**src/rtl/int_status_collector_pkg.sv**
```systemverilog
// Shared types and defaults for the interrupt status collector.
// FSM encoding, default widths and the hold-off counter width helper.
package int_status_pkg;

    typedef enum logic [1:0] {
        IDLE    = 2'd0,
        ACTIVE  = 2'd1,
        HOLDOFF = 2'd2
    } state_t;

    localparam int EVT_NUM_DEF = 4;
    localparam int CNT_W_DEF   = 8;

    // Hold-off counter width: clog2(cyc+1), never narrower than one bit.
    function automatic int hold_w(input int cyc);
        return (cyc < 1) ? 1 : $clog2(cyc + 1);
    endfunction

endpackage

```
**src/rtl/int_status_collector_if.sv**
```systemverilog
// Event/status bundle between the event sources, the collector and the status register.
// Handshake: status_rd is a one-cycle strobe; status_up_data is a level, high exactly while an unread interrupt is presented.
interface int_status_collector_if
    import int_status_pkg::*;
#(
    parameter int EVT_NUM = EVT_NUM_DEF,
    parameter int CNT_W   = CNT_W_DEF
);
    logic [EVT_NUM-1:0] evt_in;
    logic [EVT_NUM-1:0] evt_en;
    logic               status_rd;
    logic               status_up_data;
    logic [EVT_NUM-1:0] evt_pending;
    logic [CNT_W-1:0]   evt_cnt;
    logic               cnt_ovf;
    state_t             fsm_state;

    modport master (
        output evt_in, evt_en, status_rd,
        input  status_up_data, evt_pending, evt_cnt, cnt_ovf, fsm_state
    );

    modport slave (
        input  evt_in, evt_en, status_rd,
        output status_up_data, evt_pending, evt_cnt, cnt_ovf, fsm_state
    );
endinterface

```
**src/rtl/int_status_collector_edge_det.sv**
```systemverilog
// Per-line rising-edge detector with capture enable.
// The delayed copy is registered every cycle regardless of enable, so a masked rise is lost, not deferred.
module int_evt_edge_det #(
    parameter int EVT_NUM = 4
) (
    input  logic               clk,
    input  logic               rst,
    input  logic [EVT_NUM-1:0] evt_in,
    input  logic [EVT_NUM-1:0] evt_en,
    output logic [EVT_NUM-1:0] rise
);
    logic [EVT_NUM-1:0] evt_in_d;

    always_ff @(posedge clk or posedge rst) begin
        if (rst) begin
            evt_in_d <= '0;
        end else begin
            evt_in_d <= evt_in;
        end
    end

    assign rise = evt_in & ~evt_in_d & evt_en;
endmodule

```
**src/rtl/int_status_collector.sv**
```systemverilog
// Collects event rises into sticky pending bits and drives a read-to-clear status level
// with a programmable hold-off after each clear, plus a saturating debug counter.
module int_status_collector
    import int_status_pkg::*;
#(
    parameter int EVT_NUM     = EVT_NUM_DEF,
    parameter int CNT_W       = CNT_W_DEF,
    parameter int HOLDOFF_CYC = 2
) (
    input logic                    clk,
    input logic                    rst,
    int_status_collector_if.slave  bus
);
    localparam int HW = hold_w(HOLDOFF_CYC);

    logic [EVT_NUM-1:0] rise;
    logic [EVT_NUM-1:0] pending_q;
    logic [CNT_W-1:0]   cnt_q;
    logic               ovf_q;
    logic [HW-1:0]      hold_q, hold_d;
    state_t             state_q, state_d;
    logic               any_rise;
    logic               clr;

    int_evt_edge_det #(.EVT_NUM(EVT_NUM)) u_edge (
        .clk    (clk),
        .rst    (rst),
        .evt_in (bus.evt_in),
        .evt_en (bus.evt_en),
        .rise   (rise)
    );

    assign any_rise = |rise;
    // Reads only count while an interrupt is actually being presented.
    assign clr      = bus.status_rd && (state_q == ACTIVE);

    always_ff @(posedge clk or posedge rst) begin
        if (rst) begin
            pending_q <= '0;
            cnt_q     <= '0;
            ovf_q     <= 1'b0;
        end else begin
            pending_q <= (pending_q & ~{EVT_NUM{clr}}) | rise;
            if (clr) begin
                cnt_q <= CNT_W'(any_rise);
                ovf_q <= 1'b0;
            end else if (any_rise) begin
                if (&cnt_q) begin
                    ovf_q <= 1'b1;
                end else begin
                    cnt_q <= cnt_q + 1'b1;
                end
            end
        end
    end

    always_ff @(posedge clk or posedge rst) begin
        if (rst) begin
            state_q <= IDLE;
            hold_q  <= '0;
        end else begin
            state_q <= state_d;
            hold_q  <= hold_d;
        end
    end

    always_comb begin
        state_d = state_q;
        hold_d  = hold_q;
        case (state_q)
            IDLE: begin
                if (|pending_q) state_d = ACTIVE;
            end
            ACTIVE: begin
                if (bus.status_rd) begin
                    if (HOLDOFF_CYC == 0) begin
                        state_d = IDLE;
                    end else begin
                        state_d = HOLDOFF;
                        hold_d  = HW'(HOLDOFF_CYC);
                    end
                end
            end
            HOLDOFF: begin
                hold_d = hold_q - 1'b1;
                if (hold_q == HW'(1)) state_d = IDLE;
            end
            default: begin
                state_d = IDLE;
                hold_d  = '0;
            end
        endcase
    end

    assign bus.status_up_data = (state_q == ACTIVE);
    assign bus.evt_pending    = pending_q;
    assign bus.evt_cnt        = cnt_q;
    assign bus.cnt_ovf        = ovf_q;
    assign bus.fsm_state      = state_q;
endmodule

```
**src/flat_wrapper.sv**
```systemverilog
// flat-port wrapper written by rule: the top's interface ports become plain ports
module int_status_collector_flat import int_status_pkg::*;
#(
    parameter int EVT_NUM     = EVT_NUM_DEF,
    parameter int CNT_W       = CNT_W_DEF,
    parameter int HOLDOFF_CYC = 2
)
  (clk, rst, bus_evt_in, bus_evt_en, bus_status_rd, bus_status_up_data, bus_evt_pending, bus_evt_cnt, bus_cnt_ovf, bus_fsm_state);
  int_status_collector_if #(.EVT_NUM(EVT_NUM), .CNT_W(CNT_W)) bus_i ();
  input logic clk;
  input logic rst;
  input wire logic [$bits(bus_i.evt_in)-1:0] bus_evt_in;
  input wire logic [$bits(bus_i.evt_en)-1:0] bus_evt_en;
  input wire logic [$bits(bus_i.status_rd)-1:0] bus_status_rd;
  output wire logic [$bits(bus_i.status_up_data)-1:0] bus_status_up_data;
  output wire logic [$bits(bus_i.evt_pending)-1:0] bus_evt_pending;
  output wire logic [$bits(bus_i.evt_cnt)-1:0] bus_evt_cnt;
  output wire logic [$bits(bus_i.cnt_ovf)-1:0] bus_cnt_ovf;
  output wire logic [$bits(bus_i.fsm_state)-1:0] bus_fsm_state;
  assign bus_i.evt_in = bus_evt_in;
  assign bus_i.evt_en = bus_evt_en;
  assign bus_i.status_rd = bus_status_rd;
  assign bus_status_up_data = bus_i.status_up_data;
  assign bus_evt_pending = bus_i.evt_pending;
  assign bus_evt_cnt = bus_i.evt_cnt;
  assign bus_cnt_ovf = bus_i.cnt_ovf;
  assign bus_fsm_state = bus_i.fsm_state;
  int_status_collector #(.EVT_NUM(EVT_NUM), .CNT_W(CNT_W), .HOLDOFF_CYC(HOLDOFF_CYC)) u_core (.clk(clk), .rst(rst), .bus(bus_i));
endmodule
```
**config.mk**
```make
export PLATFORM = asap7
export DESIGN_NAME = int_status_collector_flat
export DESIGN_NICKNAME = d
export VERILOG_FILES = /design/src/rtl/int_status_collector_pkg.sv /design/src/rtl/int_status_collector_if.sv /design/src/rtl/int_status_collector_edge_det.sv /design/src/rtl/int_status_collector.sv /design/src/flat_wrapper.sv
export SDC_FILE = /design/constraint.sdc
export NUM_CORES = 1
export LEC_CHECK = 0
export CAP_MARGIN = 15
export CORE_ASPECT_RATIO = 0.7
export CORE_MARGIN = 1
export CORE_UTILIZATION = 50
export CORNER = WC
export DETAILED_ROUTE_END_ITERATION = 8
export DONT_BUFFER_PORTS = 1
export GPL_ROUTABILITY_DRIVEN = 0
export PLACE_DENSITY = 0.68
export SKIP_CTS_REPAIR_TIMING = 1
export SLEW_MARGIN = 10
export SYNTH_ARGS = -nofsm -noshare
export SYNTH_HDL_FRONTEND = slang
export SYNTH_SLANG_ARGS = --single-unit
```
**constraint.sdc**
```tcl
# times in ps, capacitances in fF
create_clock -name clk -period 420 [get_ports clk]
set_clock_uncertainty 5 [all_clocks]
set_input_delay 84 -clock clk [delete_from_list [all_inputs] [get_ports clk]]
set_output_delay 84 -clock clk [all_outputs]
set_load 10 [all_outputs]
```
**asap7_excerpts/config.mk**
```make
# Some lines of asap7/config.mk
# A value set with ?= is a default, which the design's own settings replace.
export DONT_USE_CELLS          = *x1p*_ASAP7* *xp*_ASAP7*
export DONT_USE_CELLS          += SDF* ICG*
export PLACE_DENSITY ?= 0.60
export MIN_ROUTING_LAYER       ?= M2
export MIN_CLK_ROUTING_LAYER   ?= M4
export MAX_ROUTING_LAYER       ?= M7
```
**asap7_excerpts/tech.lef**
```lef
# Some lines of asap7/lef/asap7_tech_1x_201209.lef
LAYER M1
  TYPE ROUTING ;
  DIRECTION VERTICAL ;
  PITCH 0.036 ;
  WIDTH 0.018 ;
END M1
LAYER M2
  TYPE ROUTING ;
  DIRECTION HORIZONTAL ;
  WIDTH 0.018 ;
  PITCH 0.045 0.036 ;
END M2
LAYER M3
  TYPE ROUTING ;
  DIRECTION VERTICAL ;
  PITCH 0.036 ;
  WIDTH 0.018 ;
END M3
LAYER M4
  TYPE ROUTING ;
  DIRECTION HORIZONTAL ;
  PITCH 0.048 ;
  WIDTH 0.024 ;
END M4
LAYER M5
  TYPE ROUTING ;
  DIRECTION VERTICAL ;
  PITCH 0.048 ;
  WIDTH 0.024 ;
END M5
LAYER M6
  TYPE ROUTING ;
  DIRECTION HORIZONTAL ;
  PITCH 0.064 ;
  WIDTH 0.032 ;
END M6
LAYER M7
  TYPE ROUTING ;
  DIRECTION VERTICAL ;
  PITCH 0.064 ;
  WIDTH 0.032 ;
  TYPE ROUTING ;
  DIRECTION VERTICAL ;
END M7
# Some lines of asap7/lef/asap7sc7p5t_28_R_1x_220121a.lef
SITE asap7sc7p5t
  CLASS CORE ;
  SIZE 0.054 BY 0.270 ;
END asap7sc7p5t
```
**asap7_excerpts/setRC.tcl**
```tcl
# Some lines of asap7/setRC.tcl
# Resistance in kohm and capacitance in fF, per um of wire. Final timing uses extracted values instead.
set_layer_rc -layer M2 -resistance 4.62311E-02 -capacitance 1.84542E-01
set_layer_rc -layer M3 -resistance 3.63251E-02 -capacitance 1.53955E-01
set_layer_rc -layer M4 -resistance 2.03083E-02 -capacitance 1.89434E-01
set_layer_rc -layer M5 -resistance 1.93005E-02 -capacitance 1.71593E-01
set_layer_rc -layer M6 -resistance 1.18619E-02 -capacitance 1.76146E-01
set_layer_rc -layer M7 -resistance 1.25311E-02 -capacitance 1.47030E-01
set_wire_rc -signal -resistance 3.23151E-02 -capacitance 1.73323E-01
set_wire_rc -clock -resistance 5.13971E-02 -capacitance 1.44549E-01
```
**asap7_excerpts/cells.lib**
```liberty
/* An excerpt, not the whole library; the values are those that the flow read. Cells: for some kinds
   of gate, the type with the most instances after synthesis of the first run. It also covers part
   of the worst setup path after synthesis of the first run. Some of that path's arcs have their
   delay table, in full. Units and nominal conditions, the same in each file, are given once.
   Everything else is left out. */
/* asap7/lib/NLDM/asap7sc7p5t_INVBUF_RVT_SS_nldm_220122.lib.gz */
library (asap7sc7p5t_INVBUF_RVT_SS_nldm_211120) {
  delay_model : table_lookup;
  capacitive_load_unit (1,ff);
  leakage_power_unit : "1pW";
  time_unit : "1ps";
  voltage_unit : "1V";
  input_threshold_pct_fall : 50;
  input_threshold_pct_rise : 50;
  nom_temperature : 100;
  nom_voltage : 0.63;
  output_threshold_pct_fall : 50;
  output_threshold_pct_rise : 50;
  slew_lower_threshold_pct_fall : 10;
  slew_lower_threshold_pct_rise : 10;
  slew_upper_threshold_pct_fall : 90;
  slew_upper_threshold_pct_rise : 90;
  operating_conditions (PVT_0P63V_100C) {
    process : 1;
    temperature : 100;
    voltage : 0.63;
  }
  lu_table_template (delay_template_7x7_x1) {
    variable_1 : input_net_transition;
    variable_2 : total_output_net_capacitance;
  }
  cell (BUFx2_ASAP7_75t_R) {
    area : 0.0729;
    pin (Y) {
      direction : output;
      function : "A";
      timing () {
        related_pin : "A";
        timing_sense : positive_unate;
        timing_type : combinational;
        cell_fall (delay_template_7x7_x1) {
          index_1 ("5, 10, 20, 40, 80, 160, 320");
          index_2 ("1.44, 2.88, 5.76, 11.52, 23.04, 46.08, 92.16");
          values ( \
            "27.6902, 32.3373, 40.2369, 54.6986, 82.7959, 138.678, 250.223", \
            "29.3422, 33.9744, 41.8852, 56.3616, 84.4575, 140.361, 251.908", \
            "32.9584, 37.607, 45.5072, 60.0092, 88.1342, 144.035, 255.588", \
            "39.9892, 44.6455, 52.5143, 66.8659, 94.9252, 150.788, 262.339", \
            "51.0861, 56.051, 64.2226, 78.8034, 106.827, 162.144, 273.686", \
            "65.5947, 71.0918, 79.6918, 94.6481, 122.853, 178.479, 288.892", \
            "84.2326, 90.3932, 99.7744, 115.247, 143.56, 199.475, 310.949" \
          );
        }
      }
    }
    pin (A) {
      direction : input;
      capacitance : 0.5065;
    }
  }
  cell (INVx1_ASAP7_75t_R) {
    area : 0.04374;
    leakage_power () {
      value : 707.158;
    }
    pin (Y) {
      direction : output;
      function : "!A";
    }
    pin (A) {
      direction : input;
      capacitance : 0.578766;
    }
  }
}
/* asap7/lib/NLDM/asap7sc7p5t_SEQ_RVT_SS_nldm_220123.lib */
library (asap7sc7p5t_SEQ_RVT_SS_nldm_220123) {
  cell (DFFASRHQNx1_ASAP7_75t_R) {
    area : 0.37908;
    leakage_power () {
      value : 4004.39;
    }
    pin (QN) {
      direction : output;
      function : "IQN";
    }
    pin (CLK) {
      direction : input;
      capacitance : 0.433982;
    }
    pin (D) {
      direction : input;
      capacitance : 0.527811;
    }
    pin (RESETN) {
      direction : input;
      capacitance : 0.704025;
    }
    pin (SETN) {
      direction : input;
      capacitance : 1.02641;
    }
    ff (IQN,IQNN) {
      clear : "!SETN";
      clocked_on : "CLK";
      next_state : "!D";
      preset : "!RESETN";
    }
  }
}
/* asap7/lib/NLDM/asap7sc7p5t_SIMPLE_RVT_SS_nldm_211120.lib.gz */
library (asap7sc7p5t_SIMPLE_RVT_SS_nldm_211120) {
  lu_table_template (delay_template_7x7_x1) {
    variable_1 : input_net_transition;
    variable_2 : total_output_net_capacitance;
  }
  cell (AND3x1_ASAP7_75t_R) {
    area : 0.08748;
    pin (Y) {
      direction : output;
      function : "(A * B * C)";
      timing () {
        related_pin : "A";
        timing_sense : positive_unate;
        timing_type : combinational;
        cell_fall (delay_template_7x7_x1) {
          index_1 ("5, 10, 20, 40, 80, 160, 320");
          index_2 ("0.72, 1.44, 2.88, 5.76, 11.52, 23.04, 46.08");
          values ( \
            "20.3433, 24.3182, 31.5829, 45.6314, 73.5266, 129.198, 240.483", \
            "22.1466, 26.0418, 33.3103, 47.3759, 75.2738, 130.938, 242.223", \
            "25.5733, 29.5653, 36.8528, 50.918, 78.8124, 134.488, 245.773", \
            "31.5268, 35.6471, 42.928, 56.9762, 84.9954, 140.314, 251.56", \
            "39.0155, 43.3676, 50.9563, 65.2074, 92.8051, 148.729, 260.008", \
            "48.3919, 53.1003, 61.0556, 75.4453, 103.541, 159.415, 270.581", \
            "59.8164, 65.1734, 73.7563, 88.4899, 116.659, 172.32, 283.826" \
          );
        }
      }
    }
    pin (A) {
      direction : input;
      capacitance : 0.548668;
    }
    pin (B) {
      direction : input;
      capacitance : 0.511133;
    }
    pin (C) {
      direction : input;
      capacitance : 0.510343;
    }
  }
  cell (NAND2x1_ASAP7_75t_R) {
    area : 0.08748;
    pin (Y) {
      direction : output;
      function : "(!A) + (!B)";
      timing () {
        related_pin : "B";
        timing_sense : negative_unate;
        timing_type : combinational;
        cell_rise (delay_template_7x7_x1) {
          index_1 ("5, 10, 20, 40, 80, 160, 320");
          index_2 ("0.72, 1.44, 2.88, 5.76, 11.52, 23.04, 46.08");
          values ( \
            "12.3744, 17.2705, 26.6898, 45.2205, 82.0822, 155.694, 302.851", \
            "13.9611, 18.9133, 28.3629, 46.9443, 83.8282, 157.491, 304.64", \
            "17.548, 22.3197, 31.8669, 50.5575, 87.4359, 161.049, 308.168", \
            "23.1055, 29.3877, 39.2225, 57.8283, 94.6082, 168.332, 315.63", \
            "30.7731, 39.3122, 52.6255, 72.7843, 109.539, 182.741, 330.503", \
            "41.2719, 53.0757, 71.5333, 99.1841, 140.36, 213.306, 360.3", \
            "56.4957, 71.9807, 96.7436, 134.789, 192.036, 275.345, 422.132" \
          );
        }
      }
    }
    pin (A) {
      direction : input;
      capacitance : 0.924899;
    }
    pin (B) {
      direction : input;
      capacitance : 0.924444;
    }
  }
  cell (OR3x1_ASAP7_75t_R) {
    area : 0.08748;
    leakage_power () {
      value : 1201.74;
    }
    pin (Y) {
      direction : output;
      function : "(A) + (B) + (C)";
    }
    pin (A) {
      direction : input;
      capacitance : 0.549179;
    }
    pin (B) {
      direction : input;
      capacitance : 0.510903;
    }
    pin (C) {
      direction : input;
      capacitance : 0.511424;
    }
  }
}
```
**Word-level counts from Yosys, hierarchy flattened**

Cells that the tools add are included.

- Input bits: 11
- Output and inout bits: 16
- Register bits after elaboration: 21

- Bitwise logic cells: 7
- Mux-type cells: 11
- Reductions and logical operators: 11
- Eq/ne operators: 7
- Add/subtract/negate cells: 2

Operator list:

| operator | number |
|---|---|
| $mux 8 | 3 |
| $and 4x4->4 | 3 |
| $pmux 2 s3 | 2 |
| $add 8x1->8 const B | 1 |
| $not 4->4 | 2 |
| $reduce_and 8->1 | 1 |
| $reduce_or 4->1 | 2 |
| $mux 2 | 3 |
| $ne 2x1->1 const B | 3 |
| $reduce_and 2->1 | 3 |
| $eq 2x1->1 const B | 2 |
| $or 4x4->4 | 1 |
| $reduce_bool 2->1 | 2 |
| $mux 1 | 3 |
| $reduce_and 3->1 | 1 |
| $eq 2x2->1 const B | 1 |
| $logic_not 2->1 | 1 |
| $ne 2x2->1 const B | 1 |
| $sub 2x1->2 const B | 1 |
| $logic_and 1x1->1 | 1 |
| $not 1->1 | 1 |

**Logic depth before layout (Yosys ltp)**

Gate-level depths: netlist of the first run.

- Word-level depth: 6
- Depth in mapped cells: 6
- Mapped depth without buffers: 4

**Cells and area by module**

A second synthesis of the first run with hierarchy kept.

- Cells, all modules: 99
- Area, all modules: 14.595 um2

Modules (own cells, without submodules):

| module | sequential area each (um2) | times used | cells each | area an instance (um2) |
|---|---|---|---|---|
| int_status_collector | 6.444 | 1 | 89 | 12.583 |
| int_evt_edge_det | 1.516 | 1 | 10 | 2.012 |

**Least setup slack after synthesis of the first run**

OpenSTA, ideal clock, no wires.

- Kind: register -> register
- Start point: register u_core.state_q[0] (netlist: u_core.bus.fsm_state[0])
- End point: register u_core.cnt_q[5] (netlist: u_core.bus.evt_cnt[5])
- Cell stages (with the launch flop): 6
- Path buffers: 1
- Data required time: 379.0 ps
- Setup time: 36.0 ps
- Data arrival time: 372.3 ps
- Clock period less this slack: 413.3 ps
- Setup slack: 6.7 ps
- Cells stage by stage: DFFASRHQNx1 -> INVx1 -> AND3x1 -> BUFx2 -> OR5x2 -> NAND2x1

- Word-level cells in the longest chain between the ends: 4
- Elaborated cells on any way between the ends: 6

RTL lines:

| what | line | source |
|---|---|---|
| from (decl) | int_status_collector.sv:21 | `state_t state_q, state_d;` |
| from (signal assigned) | int_status_collector.sv:62 | `state_q <= state_d;` |
| $eq 2x1->1 (*) | int_status_collector.sv:35 | `assign clr = bus.status_rd && (state_q == ACTIVE);` |
| $logic_and 1x1->1 (*) | int_status_collector.sv:35 |  |
| $ne 2x1->1 (no line) or $reduce_bool 2->1 (tied branches) | - |  |
| $reduce_and 2->1 (no line) | - |  |
| to (signal assigned) | int_status_collector.sv:45 | `cnt_q <= CNT_W'(any_rise);` |
| to (signal assigned) | int_status_collector.sv:51 | `cnt_q <= cnt_q + 1'b1;` |
| to (decl) | int_status_collector.sv:18 | `logic [CNT_W-1:0] cnt_q;` |

Mark *: on every way between the ends. The rest lies on a longest branch, timed or not.
A chain may end at the register's enable or synchronous reset.

**Worst setup path in the final report of the first run**

- Start point: register u_core.state_q[1] (netlist: u_core.bus.fsm_state[1])
- End point: output bus_fsm_state[1]

RTL lines:

| what | line | source |
|---|---|---|
| to (decl) | flat_wrapper.sv:19 | `output wire logic [$bits(bus_i.fsm_state)-1:0] bus_fsm_state;` |

No word-level cell between the ends.

**The excerpt's cells in the synthesized netlist of the first run**

Instances and area:

| cell | number | total area (um2) |
|---|---|---|
| DFFASRHQNx1 | 21 | 7.961 |
| INVx1 | 20 | 0.875 |
| OR3x1 | 7 | 0.612 |
| BUFx2 | 7 | 0.510 |
| AND3x1 | 3 | 0.262 |
| NAND2x1 | 3 | 0.262 |
| types not in the excerpt (20) | 40 | 4.622 |
| all cells | 101 | 15.105 |

**Cell delays on the worst setup path before layout of the first run**

OpenSTA, ideal clock, no wires.

- Kind: register -> register
- Clock arrival at the launching flip-flop: 0.0 ps

Arcs:

| cell | pins | transitions | slew at the input (ps) | fanout | load capacitance (fF) | arc delay (ps) | output arrival (ps) |
|---|---|---|---|---|---|---|---|
| DFFASRHQNx1 | CLK->QN | rise->rise | 0.0 | 7 | 3.53 | 100.2 | 100.2 |
| INVx1 | A->Y | rise->fall | 71.0 | 3 | 10.99 | 83.2 | 183.4 |
| AND3x1 | A->Y | fall->fall | 116.0 | 1 | 0.51 | 41.9 | 225.3 |
| BUFx2 | A->Y | fall->fall | 14.1 | 7 | 5.40 | 42.4 | 267.7 |
| OR5x2 | C->Y | fall->fall | 33.8 | 1 | 0.92 | 85.6 | 353.3 |
| NAND2x1 | B->Y | fall->rise | 30.4 | 1 | 0.53 | 19.0 | 372.3 |

- Data arrival time: 372.3 ps
- Data required time: 379.0 ps
- Setup slack: 6.7 ps

==> results of run 1 <==
[worst max-delay path: stages, from the launching register on]
cell         delay, ps
DFFASRHQNx1        132
INVx1               39
BUFx2               67
[worst min path at each step]
| stage | from | to | slack (ps) | cells after the start |
|---|---|---|---|---|
| detailed placement | bus_evt_in[2] | u_core.u_edge.evt_in_d[2]$_DFF_PP0_ | 60 | 0 |
| CTS | bus_evt_in[2] | u_core.u_edge.evt_in_d[2]$_DFF_PP0_ | -25 | 0 |
| floorplan | bus_evt_in[0] | u_core.u_edge.evt_in_d[0]$_DFF_PP0_ | 60 | 0 |
| global placement | bus_evt_in[1] | u_core.u_edge.evt_in_d[1]$_DFF_PP0_ | 60 | 0 |
| finish | rst | u_core.bus.fsm_state[0]$_DFFE_PP0P_ | 1 | 1 |
| global route | rst | u_core.bus.fsm_state[0]$_DFFE_PP0P_ | 1 | 1 |
[area by class of cell]
type	count	area, um^2
Tap cell	32	0.933
Tie cell	21	0.919
Timing Repair Buffer	23	1.75
Clock buffer	4	0.292
Fill cell	148	10.1
Sequential cell	21	7.96
Inverter	20	0.875
Multi-Input combinational cell	50	5.42
[synthesized netlist by cell type]
library cell / number
NOR2x1: 3
OA22x2: 1
TIEHIx1: 1
XOR2x2: 1
AO33x2: 2
OR5x2: 1
AND2x2: 2
INVx1: 20
AOI211x1: 2
OR3x1: 7
BUFx2: 7
OR4x1: 1
AND3x1: 3
OA211x2: 3
OAI22x1: 1
NAND2x1: 3
AO221x2: 1
AO21x1: 6
OA21x2: 2
DFFASRHQNx1: 21
AND5x1: 1
OR4x2: 1
OAI21x1: 2
AO32x1: 5
AOI21x1: 2
BUFx6f: 2
[flip-flops by register name (all words and copies together) (netlist names)]
| register | cells |
|---|---|
| u_core.bus.evt_pending | 4 |
| u_core.bus.cnt_ovf | 1 |
| u_core.bus.fsm_state | 2 |
| u_core.bus.evt_cnt | 8 |
| u_core.hold_q | 2 |
| u_core.u_edge.evt_in_d | 4 |
[per-layer routing]
| metal | routed length, um | vias up |
|---|---|---|
| M6 | 0 | 0 |
| M5 | 11 | 0 |
| M7 | 0 | - |
| M2 | 98 | 566 |
| M3 | 123 | 80 |
| M1 | - | 399 |
| M4 | 39 | 17 |
[logic make-up (layout without fill, tap and decap cells)]
group	after synthesis	after routing	share of synthesized area
DFF	21	21	0.527
and+or+nand+nor	22	22	0.135
xor gates and xnor gates	1	1	0.0106
buffers and inverters	29	47	0.111
other	1	21	0.00290
AOI/OAI and AO/OA	27	27	0.213
[metrics by stage]
| stage | area, um^2 | util | power, mW | hold WS [ps] | std cells |
|---|---|---|---|---|---|
| floorplan | 16.0 | - | 0.166 | 60.1 | 121 |
| global placement | 17.1 | 0.604 | 0.173 | 60.3 | 156 |
| detailed placement | 17.1 | 0.604 | 0.174 | 60.3 | 156 |
| CTS | 17.4 | 0.615 | 0.194 | -25.3 | 160 |
| global route | 18.2 | 0.643 | 0.205 | 0.976 | 171 |
| finish | 18.2 | 0.643 | 0.198 | 1.34 | 171 |
[placed cells by master (no fill, tap or decap), types with 2 or more instances in the layout]
cell type / netlist / routed
AO32x1: 5 / 5
AOI21x1: 2 / 2
DFFASRHQNx1: 21 / 21
OA21x2: 2 / 2
AO33x2: 2 / 2
AND2x2: 2 / 2
INVx1: 20 / 20
NAND2x1: 3 / 3
OAI21x1: 2 / 2
AND3x1: 3 / 3
OR3x1: 7 / 7
BUFx2: 7 / 26
AO21x1: 6 / 6
TIEHIx1: 1 / 21
AOI211x1: 2 / 2
NOR2x1: 3 / 3
OA211x2: 3 / 3
[power by group through the flow]
| stage | registers, mW | clock network, mW | logic [mW] |
|---|---|---|---|
| 5_1_grt | 0.0678 | 0.0228 | 0.114 |
| 4_1_cts | 0.0677 | 0.0210 | 0.105 |
| 6_report | 0.0667 | 0.0205 | 0.111 |
| 2_1_floorplan | 0.0697 | 0 | 0.0963 |
| 3_5_place_dp | 0.0689 | 0 | 0.105 |
| 3_3_place_gp | 0.0687 | 0 | 0.105 |
==> run metrics, run 1 <==
Setup violations, final=0; Switching Power=98.0 uW; die area=around 57 um^2; Synth Area per Inst=0.150 um^2; antenna-violating nets left=0; Final WS setup=22.4 ps; Tcrit/Tclk final=0.947; Synth-to-Final Area Change=20.2%; final net count=151; HP Class=in -> async; synth top area cells=DFFASRHQNx1 53%, INVx1 5.8%, OR3x1 4.1%, AO32x1 3.9%, AO21x1 3.5%; Worst setup startpoint=u_core.bus.fsm_state[1]$_DFFE_PP0P_; Yosys top cell by area=DFFASRHQNx1; I/O Pins=27; Least-Margin Pin Slew=approximately 170 ps; M2 usage=0.133; Via-to-Cell Ratio=6.21; total CTS buffers=3; Root Buffer=BUFx2; Chip Height=6.60 um; M4 Usage GRT=0.0414; Critical R2R Capture=u_core.bus.evt_cnt[6]$_DFFE_PP0P_; endpoints failing hold=0; R2R Path Start=u_core.bus.evt_cnt[2]$_DFFE_PP0P_; RSZ-0062 raised after global routing=no; Gate power share=0.559; Synth Instances=101; Clk pin slew, worst setup/hold paths=53 ps; total track usage=0.0627; detailed-route wire length per cell=1.59 um; die width=8.57 um; clock sink count=21; r2r worst-path depth=4; gr ovfl total=0; port bufs=0; switch share=0.495; R2R setup slack=46 ps; Most Used Layer, Global Route=M2; post-synthesis sequential area ratio=0.527; clock tree buffer depth=2; CP max FO=7; vias in the first global route=948; internal power=99.7 uW; # DRC=0; status=complete, no violations; DR iter-0 viols=16; largest net degree at the start of global routing=13; Leak=154 nW; Seq pwr share=0.337; Clock Latency Late Sink=a little under 70 ps; endpoint type of the worst setup path=output pin; Vias=1062; pre-CTS setup slack=52.2 ps; max_cap viols=0; worst path arrival time=309 ps; setup TNS=0 ps; first-pass GRT wire length=445 um; worst ir drop on vdd=2.69 mV; Mapped Area=~15 um^2; Synth Warn #=1; critical path class=reg -> out; share of layout cells above drive strength 1=0.295; drt pass-1 iters=3; pwr dens=10900 nW/um^2; Clk pwr share=0.104; Netlist cell types=26; GRT M3 Usage=0.115; #FFs+latches synth=21; worst endpoint required time=331 ps; Site Rows=16; CP Launch Type=flop; CTS tree=done; Worst slew margin=0.467; Detailed Route WL=272 um; ANT cells=0; crit path time final=a little under 400 ps; CTS H-tree lvls=1; Core ar.=between 20 and 30 um^2; Setup crit end=bus_fsm_state[1]; Synth top area share=0.527; Slew Limit Fails=0; f_max=2510 MHz; dpl hpwl=214 um; Initial Utilization=0.535
(Power assumes the default switching activity.)
==> run 2: changes to the inputs <==
--- a/config.mk
+++ b/config.mk
@@ -8,12 +8,12 @@
 export CAP_MARGIN = 15
 export CORE_ASPECT_RATIO = 0.7
 export CORE_MARGIN = 1
-export CORE_UTILIZATION = 50
+export CORE_UTILIZATION = 60
 export CORNER = WC
 export DETAILED_ROUTE_END_ITERATION = 8
 export DONT_BUFFER_PORTS = 1
 export GPL_ROUTABILITY_DRIVEN = 0
-export PLACE_DENSITY = 0.68
+export PLACE_DENSITY = 0.78
 export SKIP_CTS_REPAIR_TIMING = 1
 export SLEW_MARGIN = 10
 export SYNTH_ARGS = -nofsm -noshare
==> run 2 against run 1 <==
Compared with the run above: largest power group unchanged; highest routed layer unchanged; flip-flop and latch count stayed put; sequential power is 2% higher; register-to-register slack worse by 15 ps; fmax is 1.9% lower; first-iteration DRC count is 38% lower; power is 1.7% lower; largest cell class unchanged; count of clock-buffer cells in the layout stayed put.
==> run metrics, run 2 (synthesis gave the netlist of run 1 again) <==
drt pass-1 iters=2 (was 3); Tcrit/Tclk final=0.966 (was 0.947); pwr dens=10800 nW/um^2 (was 10900 nW/um^2); Worst slew margin=0.467 (about the same); hold path endpoint=u_core.bus.evt_pending[0]$_DFF_PP0_; Critical R2R Capture=u_core.bus.evt_cnt[6]$_DFFE_PP0P_ (unchanged); Detailed Route WL=278 um (was 272 um); first-pass GRT wire length=423 um (was 445 um); Final Core Density=0.751 (was 0.643); Gate power share=0.543 (was 0.559); dpl hpwl=208 um (was 214 um); Chip Height=6.20 um (was 6.60 um); CP max FO=7 (unchanged); GRT M3 Usage=0.138 (was 0.115); clock sink count=21 (unchanged); R2R setup slack=31 ps (was 46 ps); routed wire length on M4=37 um (was 39 um); Seq pwr share=0.351 (was 0.337); die width=8.00 um (was 8.57 um); f_max=2470 MHz (was 2510 MHz); CP Launch Type=flop (unchanged); CTS tree=done (unchanged); Clk pwr share=0.107 (was 0.104); Total Power=194 uW (was 198 uW); Clock Latency Late Sink=69 ps (was 68 ps); share of layout cells above drive strength 1=0.285 (was 0.295); endpoints failing hold=0 (unchanged); worst ir drop on vdd=2.94 mV (was 2.69 mV); total CTS buffers=3 (unchanged); Least-Margin Pin Slew=171 ps (about the same); CP max stage delay=128 ps (was 132 ps); Clk pin slew, worst setup/hold paths=53 ps (about the same); worst path arrival time=317 ps (was 309 ps); antenna-violating nets left=0 (unchanged); Setup violations, final=0 (unchanged); Hold Path Depth=1; endpoint type of the worst setup path=output pin (unchanged); DR iter-0 viols=10 (was 16); internal power=96.8 uW (was 99.7 uW); sequence of cells on the critical path=INVx1 > AND2x2 > BUFx6f (was INVx1 > BUFx2); WL M2=98 um (unchanged); Vias=1056 (was 1062); M2 usage=0.145 (was 0.133); Synth-to-Final Area Change=19.6% (was 20.2%); HP Class=in -> reg (was in -> async); Most Used Layer, Global Route=M2 (unchanged); most frequent cells in the layout=22 x BUFx2, 21 x DFFASRHQNx1, 21 x TIEHIx1 (was 26 x BUFx2, 21 x DFFASRHQNx1, 21 x TIEHIx1); # DRC=0 (unchanged); worst endpoint required time=331 ps (about the same); HP Start=bus_evt_in[0]; critical path class=reg -> out (unchanged); Switching Power=97.5 uW (was 98.0 uW); M4 Usage GRT=0.0417 (was 0.0414); detailed-route wire length per cell=1.66 um (was 1.59 um); r2r worst-path depth=4 (unchanged); final net count=149 (was 151); Leak=155 nW (was 154 nW); Core ar.=24.1 um^2 (was 28.2 um^2); delay-heaviest family, CP=flip-flops (unchanged); I/O Pins=27 (unchanged); area post-placement=16.9 um^2 (was 17.1 um^2); die area=49.6 um^2 (was 56.5 um^2); Finished Cell Area=18.1 um^2 (was 18.2 um^2); Site Rows=15 (was 16); commonest non-fill, non-tap cell in the layout=BUFx2 (unchanged); switch share=0.502 (was 0.495); crit path time final=406 ps (was 398 ps); Largest register FFs=8 (unchanged); crit path max-delay cell type=DFFASRHQNx1 (unchanged); Slew Limit Fails=0 (unchanged); largest net degree at the start of global routing=22 (was 13); Initial Utilization=0.628 (was 0.535); total track usage=0.0699 (was 0.0627); CTS H-tree lvls=1 (unchanged); Root Buffer=BUFx2 (unchanged); vias in the first global route=951 (was 948); clock tree buffer depth=2 (unchanged); port bufs=0 (unchanged); Worst Path Buf+Inv=2 (unchanged); max_cap viols=0 (unchanged); status=complete, no violations (unchanged); DR WL M3=128 um (was 123 um); ANT cells=0 (unchanged); Via-to-Cell Ratio=6.32 (was 6.21); gr ovfl total=0 (unchanged); R2R Path Start=u_core.bus.evt_cnt[3]$_DFFE_PP0P_ (was u_core.bus.evt_cnt[2]$_DFFE_PP0P_)
-- run 2: per-layer routing --
| metal | part of all wire | vias up |
|---|---|---|
| M2 | 0.35 | 565 |
| M7 | 0 | - |
| M6 | 0 | 0 |
| M4 | 0.13 | 15 |
| M3 | 0.46 | 81 |
| M5 | 0.047 | 0 |
| M1 | - | 395 |
-- run 2: area by class of cell --
cell class / instances / area, um^2
clock buffers: 4 / 0.292
fillers: 129 / 5.99
inverters: 20 / 0.875
multi-input cells: 50 / 5.42
flip-flops and latches: 21 / 7.96
well taps: 30 / 0.875
tie cells: 21 / 0.919
repair buffers: 21 / 1.72
-- run 2: worst max-delay path by stage --
stage | from | end | slack (ps) | cells past startpoint
after floorplan | u_core.bus.fsm_state[0]$_DFFE_PP0P_ | u_core.bus.evt_cnt[5]$_DFFE_PP0P_ | 7 | 5
after global placement | u_core.bus.evt_cnt[3]$_DFFE_PP0P_ | u_core.bus.evt_cnt[6]$_DFFE_PP0P_ | 51 | 4
after global routing | u_core.bus.fsm_state[0]$_DFFE_PP0P_ | bus_status_up_data | -0.8 | 3
after detailed placement | u_core.bus.evt_cnt[3]$_DFFE_PP0P_ | u_core.bus.evt_cnt[6]$_DFFE_PP0P_ | 39 | 4
final | u_core.bus.fsm_state[0]$_DFFE_PP0P_ | bus_status_up_data | 14 | 3
after CTS | u_core.bus.fsm_state[0]$_DFFE_PP0P_ | bus_status_up_data | 14 | 3
-- run 2: power by group through the flow --
| stage | clock network [mW] | registers [mW] | logic [mW] |
|---|---|---|---|
| finish | 0.0207 | 0.0682 | 0.106 |
| floorplan | 0 | 0.0697 | 0.0963 |
| global placement | 0 | 0.0690 | 0.103 |
| detailed placement | 0 | 0.0694 | 0.103 |
| global route | 0.0221 | 0.0692 | 0.109 |
| CTS | 0.0211 | 0.0681 | 0.104 |
-- run 2: through the flow --
stage | TNS [ps] | setup WS (ps) | hold slack (ps) | cells
final | 0 | 14.5 | 11.5 | 167
after global routing | -0.771 | -0.771 | 7.68 | 167
after CTS | 0 | 13.9 | -26.1 | 156
after detailed placement | 0 | 39.4 | 60.3 | 152
after global placement | 0 | 50.6 | 60.3 | 152
after floorplan | 0 | 6.66 | 60.1 | 121
-- run 2: worst register-to-register path, delay by kind of cell (launching register included) --
family	cells	stage delay, ps
AND/OR/NAND/NOR	3	176
AO/OA/AOI/OAI	1	66
flip-flops	1	118
==> run 3: changes to the inputs <==
--- a/config.mk
+++ b/config.mk
@@ -5,6 +5,7 @@
 export SDC_FILE = /design/constraint.sdc
 export NUM_CORES = 1
 export LEC_CHECK = 0
+export ABC_AREA = 1
 export CAP_MARGIN = 15
 export CORE_ASPECT_RATIO = 0.7
 export CORE_MARGIN = 1
==> run 3 against run 2 <==
Compared with the run above: power rose by 11%; hold slack worse by 9.5 ps; register-to-register slack better by 12 ps; fmax decreased by 0.35%; count of clock-buffer cells in the layout unchanged; non-clock buffer count grew 3; synthesized area is 21% higher; sequential share of layout area shrank 7.7 points; setup slack got worse by 1.4 ps; highest routed layer unchanged.
==> run metrics, run 3 <==
status=complete, no violations (unchanged); die area=56.9 um^2 (was 49.6 um^2); CP max stage delay=117 ps (was 128 ps); Chip Height=6.62 um (was 6.20 um); CP max FO=3 (was 7); setup TNS=0 ps (unchanged); worst endpoint required time=331 ps (about the same); Largest register FFs=8 (unchanged); HP Class=in -> async (was in -> reg); share of layout cells above drive strength 1=0.294 (was 0.285); WL M2=107 um (was 98 um); crit path max-delay cell type=DFFASRHQNx1 (unchanged); FFs w/ async S/R, synth=1.00 (unchanged); prevailing post-synth register cell=DFFASRHQNx1 (unchanged); Site Rows=16 (was 15); most frequent cells in the layout=28 x BUFx2, 21 x DFFASRHQNx1, 21 x TIEHIx1 (was 22 x BUFx2, 21 x DFFASRHQNx1, 21 x TIEHIx1); R2R setup slack=43 ps (was 31 ps); detailed-route wire length per cell=1.45 um (was 1.66 um); vias in the first global route=1072 (was 951); port bufs=0 (unchanged); Synth Instances=123 (was 101); die width=8.60 um (was 8.00 um); pwr dens=9870 nW/um^2 (was 10800 nW/um^2); endpoint type of the worst setup path=output pin (unchanged); synth top area cells=DFFASRHQNx1 44%, NAND2x1 7.7%, OAI21x1 7.0%, NAND3x1 6.1%, INVx1 4.5% (was DFFASRHQNx1 53%, INVx1 5.8%, OR3x1 4.1%, AO32x1 3.9%, AO21x1 3.5%); critical path class=reg -> out (unchanged); Vias=1173 (was 1056); Slew Limit Fails=0 (unchanged); Least-Margin Pin Slew=159 ps (was 171 ps); gr ovfl total=0 (unchanged); commonest non-fill, non-tap cell in the layout=BUFx2 (unchanged); endpoints failing hold=0 (unchanged); max_cap viols=0 (unchanged); Tcrit/Tclk final=0.969 (was 0.966); #FFs+latches synth=21 (unchanged); drt pass-1 iters=3 (was 2); worst path arrival time=318 ps (was 317 ps); Clk pin slew, worst setup/hold paths=52 ps (was 53 ps); Yosys top cell by area=DFFASRHQNx1 (unchanged); Leak=202 nW (was 155 nW); final net count=182 (was 149); ANT cells=0 (unchanged); synth cell count leaders=21 x DFFASRHQNx1, 19 x INVx1, 16 x NAND2x1 (was 21 x DFFASRHQNx1, 20 x INVx1, 7 x BUFx2, 7 x OR3x1, 6 x AO21x1); Detailed Route WL=293 um (was 278 um); clock tree buffer depth=2 (unchanged); Root Buffer=BUFx2 (unchanged); Setup violations, final=0 (unchanged); Synth Area per Inst=0.149 um^2 (was 0.150 um^2); Mapped Area=18.3 um^2 (was 15.1 um^2); antenna-violating nets left=0 (unchanged); DR WL M3=138 um (was 128 um); delay-heaviest family, CP=buffers and inverters (was flip-flops); Via-to-Cell Ratio=5.81 (was 6.32); sequence of cells on the critical path=BUFx2 > INVx1 > BUFx2 (was INVx1 > AND2x2 > BUFx6f); Final Core Density=0.775 (was 0.751); dpl hpwl=233 um (was 208 um); RSZ-0062 raised after global routing=no; post-synthesis sequential area ratio=0.435 (was 0.527); # DRC=0 (unchanged); clock sink count=21 (unchanged); I/O Pins=27 (unchanged); Initial Utilization=0.648 (was 0.628); most frequent cell after synthesis=DFFASRHQNx1 (unchanged); first-pass GRT wire length=480 um (was 423 um); Synth-to-Final Area Change=19.6% (about the same); worst ir drop on vdd=2.97 mV (was 2.94 mV); Worst slew margin=0.503 (was 0.467); CP Launch Type=flop (unchanged); largest net degree at the start of global routing=14 (was 22); Core ar.=28.2 um^2 (was 24.1 um^2); total CTS buffers=3 (unchanged); crit path time final=407 ps (was 406 ps); CTS tree=done (unchanged); Worst Path Buf+Inv=3 (was 2); DR iter-0 viols=4 (was 10); Synth Warn #=1 (unchanged); Clock Latency Late Sink=69 ps (about the same); most used cell, CP=BUFx2; Synth top area share=0.435 (was 0.527); Netlist cell types=23 (was 26); total track usage=0.0660 (was 0.0699); f_max=2460 MHz (was 2470 MHz); routed wire length on M4=38 um (was 37 um); CTS H-tree lvls=1 (unchanged)
==> run 3: cell types whose count changed after synthesis, moves of 5 or more <==
cell / previous run / this run
AO32x1: 5 / 0
NAND2x2: 0 / 5
NAND3x1: 0 / 7
OR3x1: 7 / 0
AOI21x1: 2 / 7
NAND2x1: 3 / 16
AND2x2: 2 / 7
BUFx2: 7 / 0
OAI21x1: 2 / 11
==> run 3: final timing paths <==
| path | start | to | depth (start not counted) |
|---|---|---|---|
| worst max-delay path | u_core.bus.evt_cnt[0]$_DFFE_PP0P_ | bus_evt_cnt[0] | 3 |
| worst min-delay path | rst | u_core.bus.evt_cnt[1]$_DFFE_PP0P_ | 1 |
| worst max register to register | u_core.bus.evt_cnt[1]$_DFFE_PP0P_ | u_core.bus.evt_cnt[6]$_DFFE_PP0P_ | 6 |
| worst min register to register | u_core.bus.evt_pending[0]$_DFF_PP0_ | u_core.bus.evt_pending[0]$_DFF_PP0_ | 1 |
| max in group asynchronous | rst | u_core.bus.evt_pending[2]$_DFF_PP0_ | 2 |
| min in group clk | bus_status_rd | u_core.bus.fsm_state[0]$_DFFE_PP0P_ | 2 |
==> run 3: layer usage <==
metal / GRT usage / vias up / share of wire
M1: - / 456 / -
M2: 0.148 / 623 / 0.37
M3: 0.122 / 79 / 0.47
M4: 0.0410 / 15 / 0.13
M5: 0.0112 / 0 / 0.027
M6: 0 / 0 / 0
M7: 0 / - / 0
==> run 3: cell families (layout without fill, tap and decap cells) <==
family	after synthesis	in the layout	share of synthesized area
buffers and inverters	23	50	0.0734
and+or+nand+nor	49	49	0.304
AOI/OAI and AO/OA	26	26	0.159
other	1	21	0.00239
xor gates and xnor gates	3	3	0.0263
DFF	21	21	0.435
==> run 3: worst reg2reg max path, stage delays in order, from the launching register on <==
cell and delay (ps):
DFFASRHQNx1 116, NOR2x2 39, NAND2x2 43, NOR3x2 50
OAI21x1 49, NAND2x1 30, NAND2x2 21
==> run 3: cell type report <==
cell class | count | area [um^2]
clock buffer | 4 | 0.292
tie | 21 | 0.919
multi-input combinational | 78 | 8.94
fill | 132 | 6.36
tap | 32 | 0.933
timing repair buffer | 24 | 1.75
inverter | 22 | 1.08
sequential | 21 | 7.96
==> run 3: power breakdown <==
group	internal, mW	leakage, nW	switching [mW]
Combinational	0.0379	151	0.0873
Clock	0.00756	3.77	0.0133
Sequential	0.0571	46.9	0.0124
Total	0.103	202	0.113
==> run 3: through the flow <==
step / hold WS (ps) / area [um^2] / worst slack [ps] / total power [mW] / instances
global route: 0.947 / 21.9 / 3.73 / 0.223 / 202
global placement: 60.3 / 21.0 / 52.3 / 0.194 / 190
floorplan: 60.1 / 19.2 / 4.84 / 0.179 / 143
detailed placement: 60.3 / 21.0 / 42.9 / 0.195 / 190
CTS: -26.4 / 21.3 / 12.1 / 0.215 / 194
finish: 1.98 / 21.9 / 13.0 / 0.216 / 202
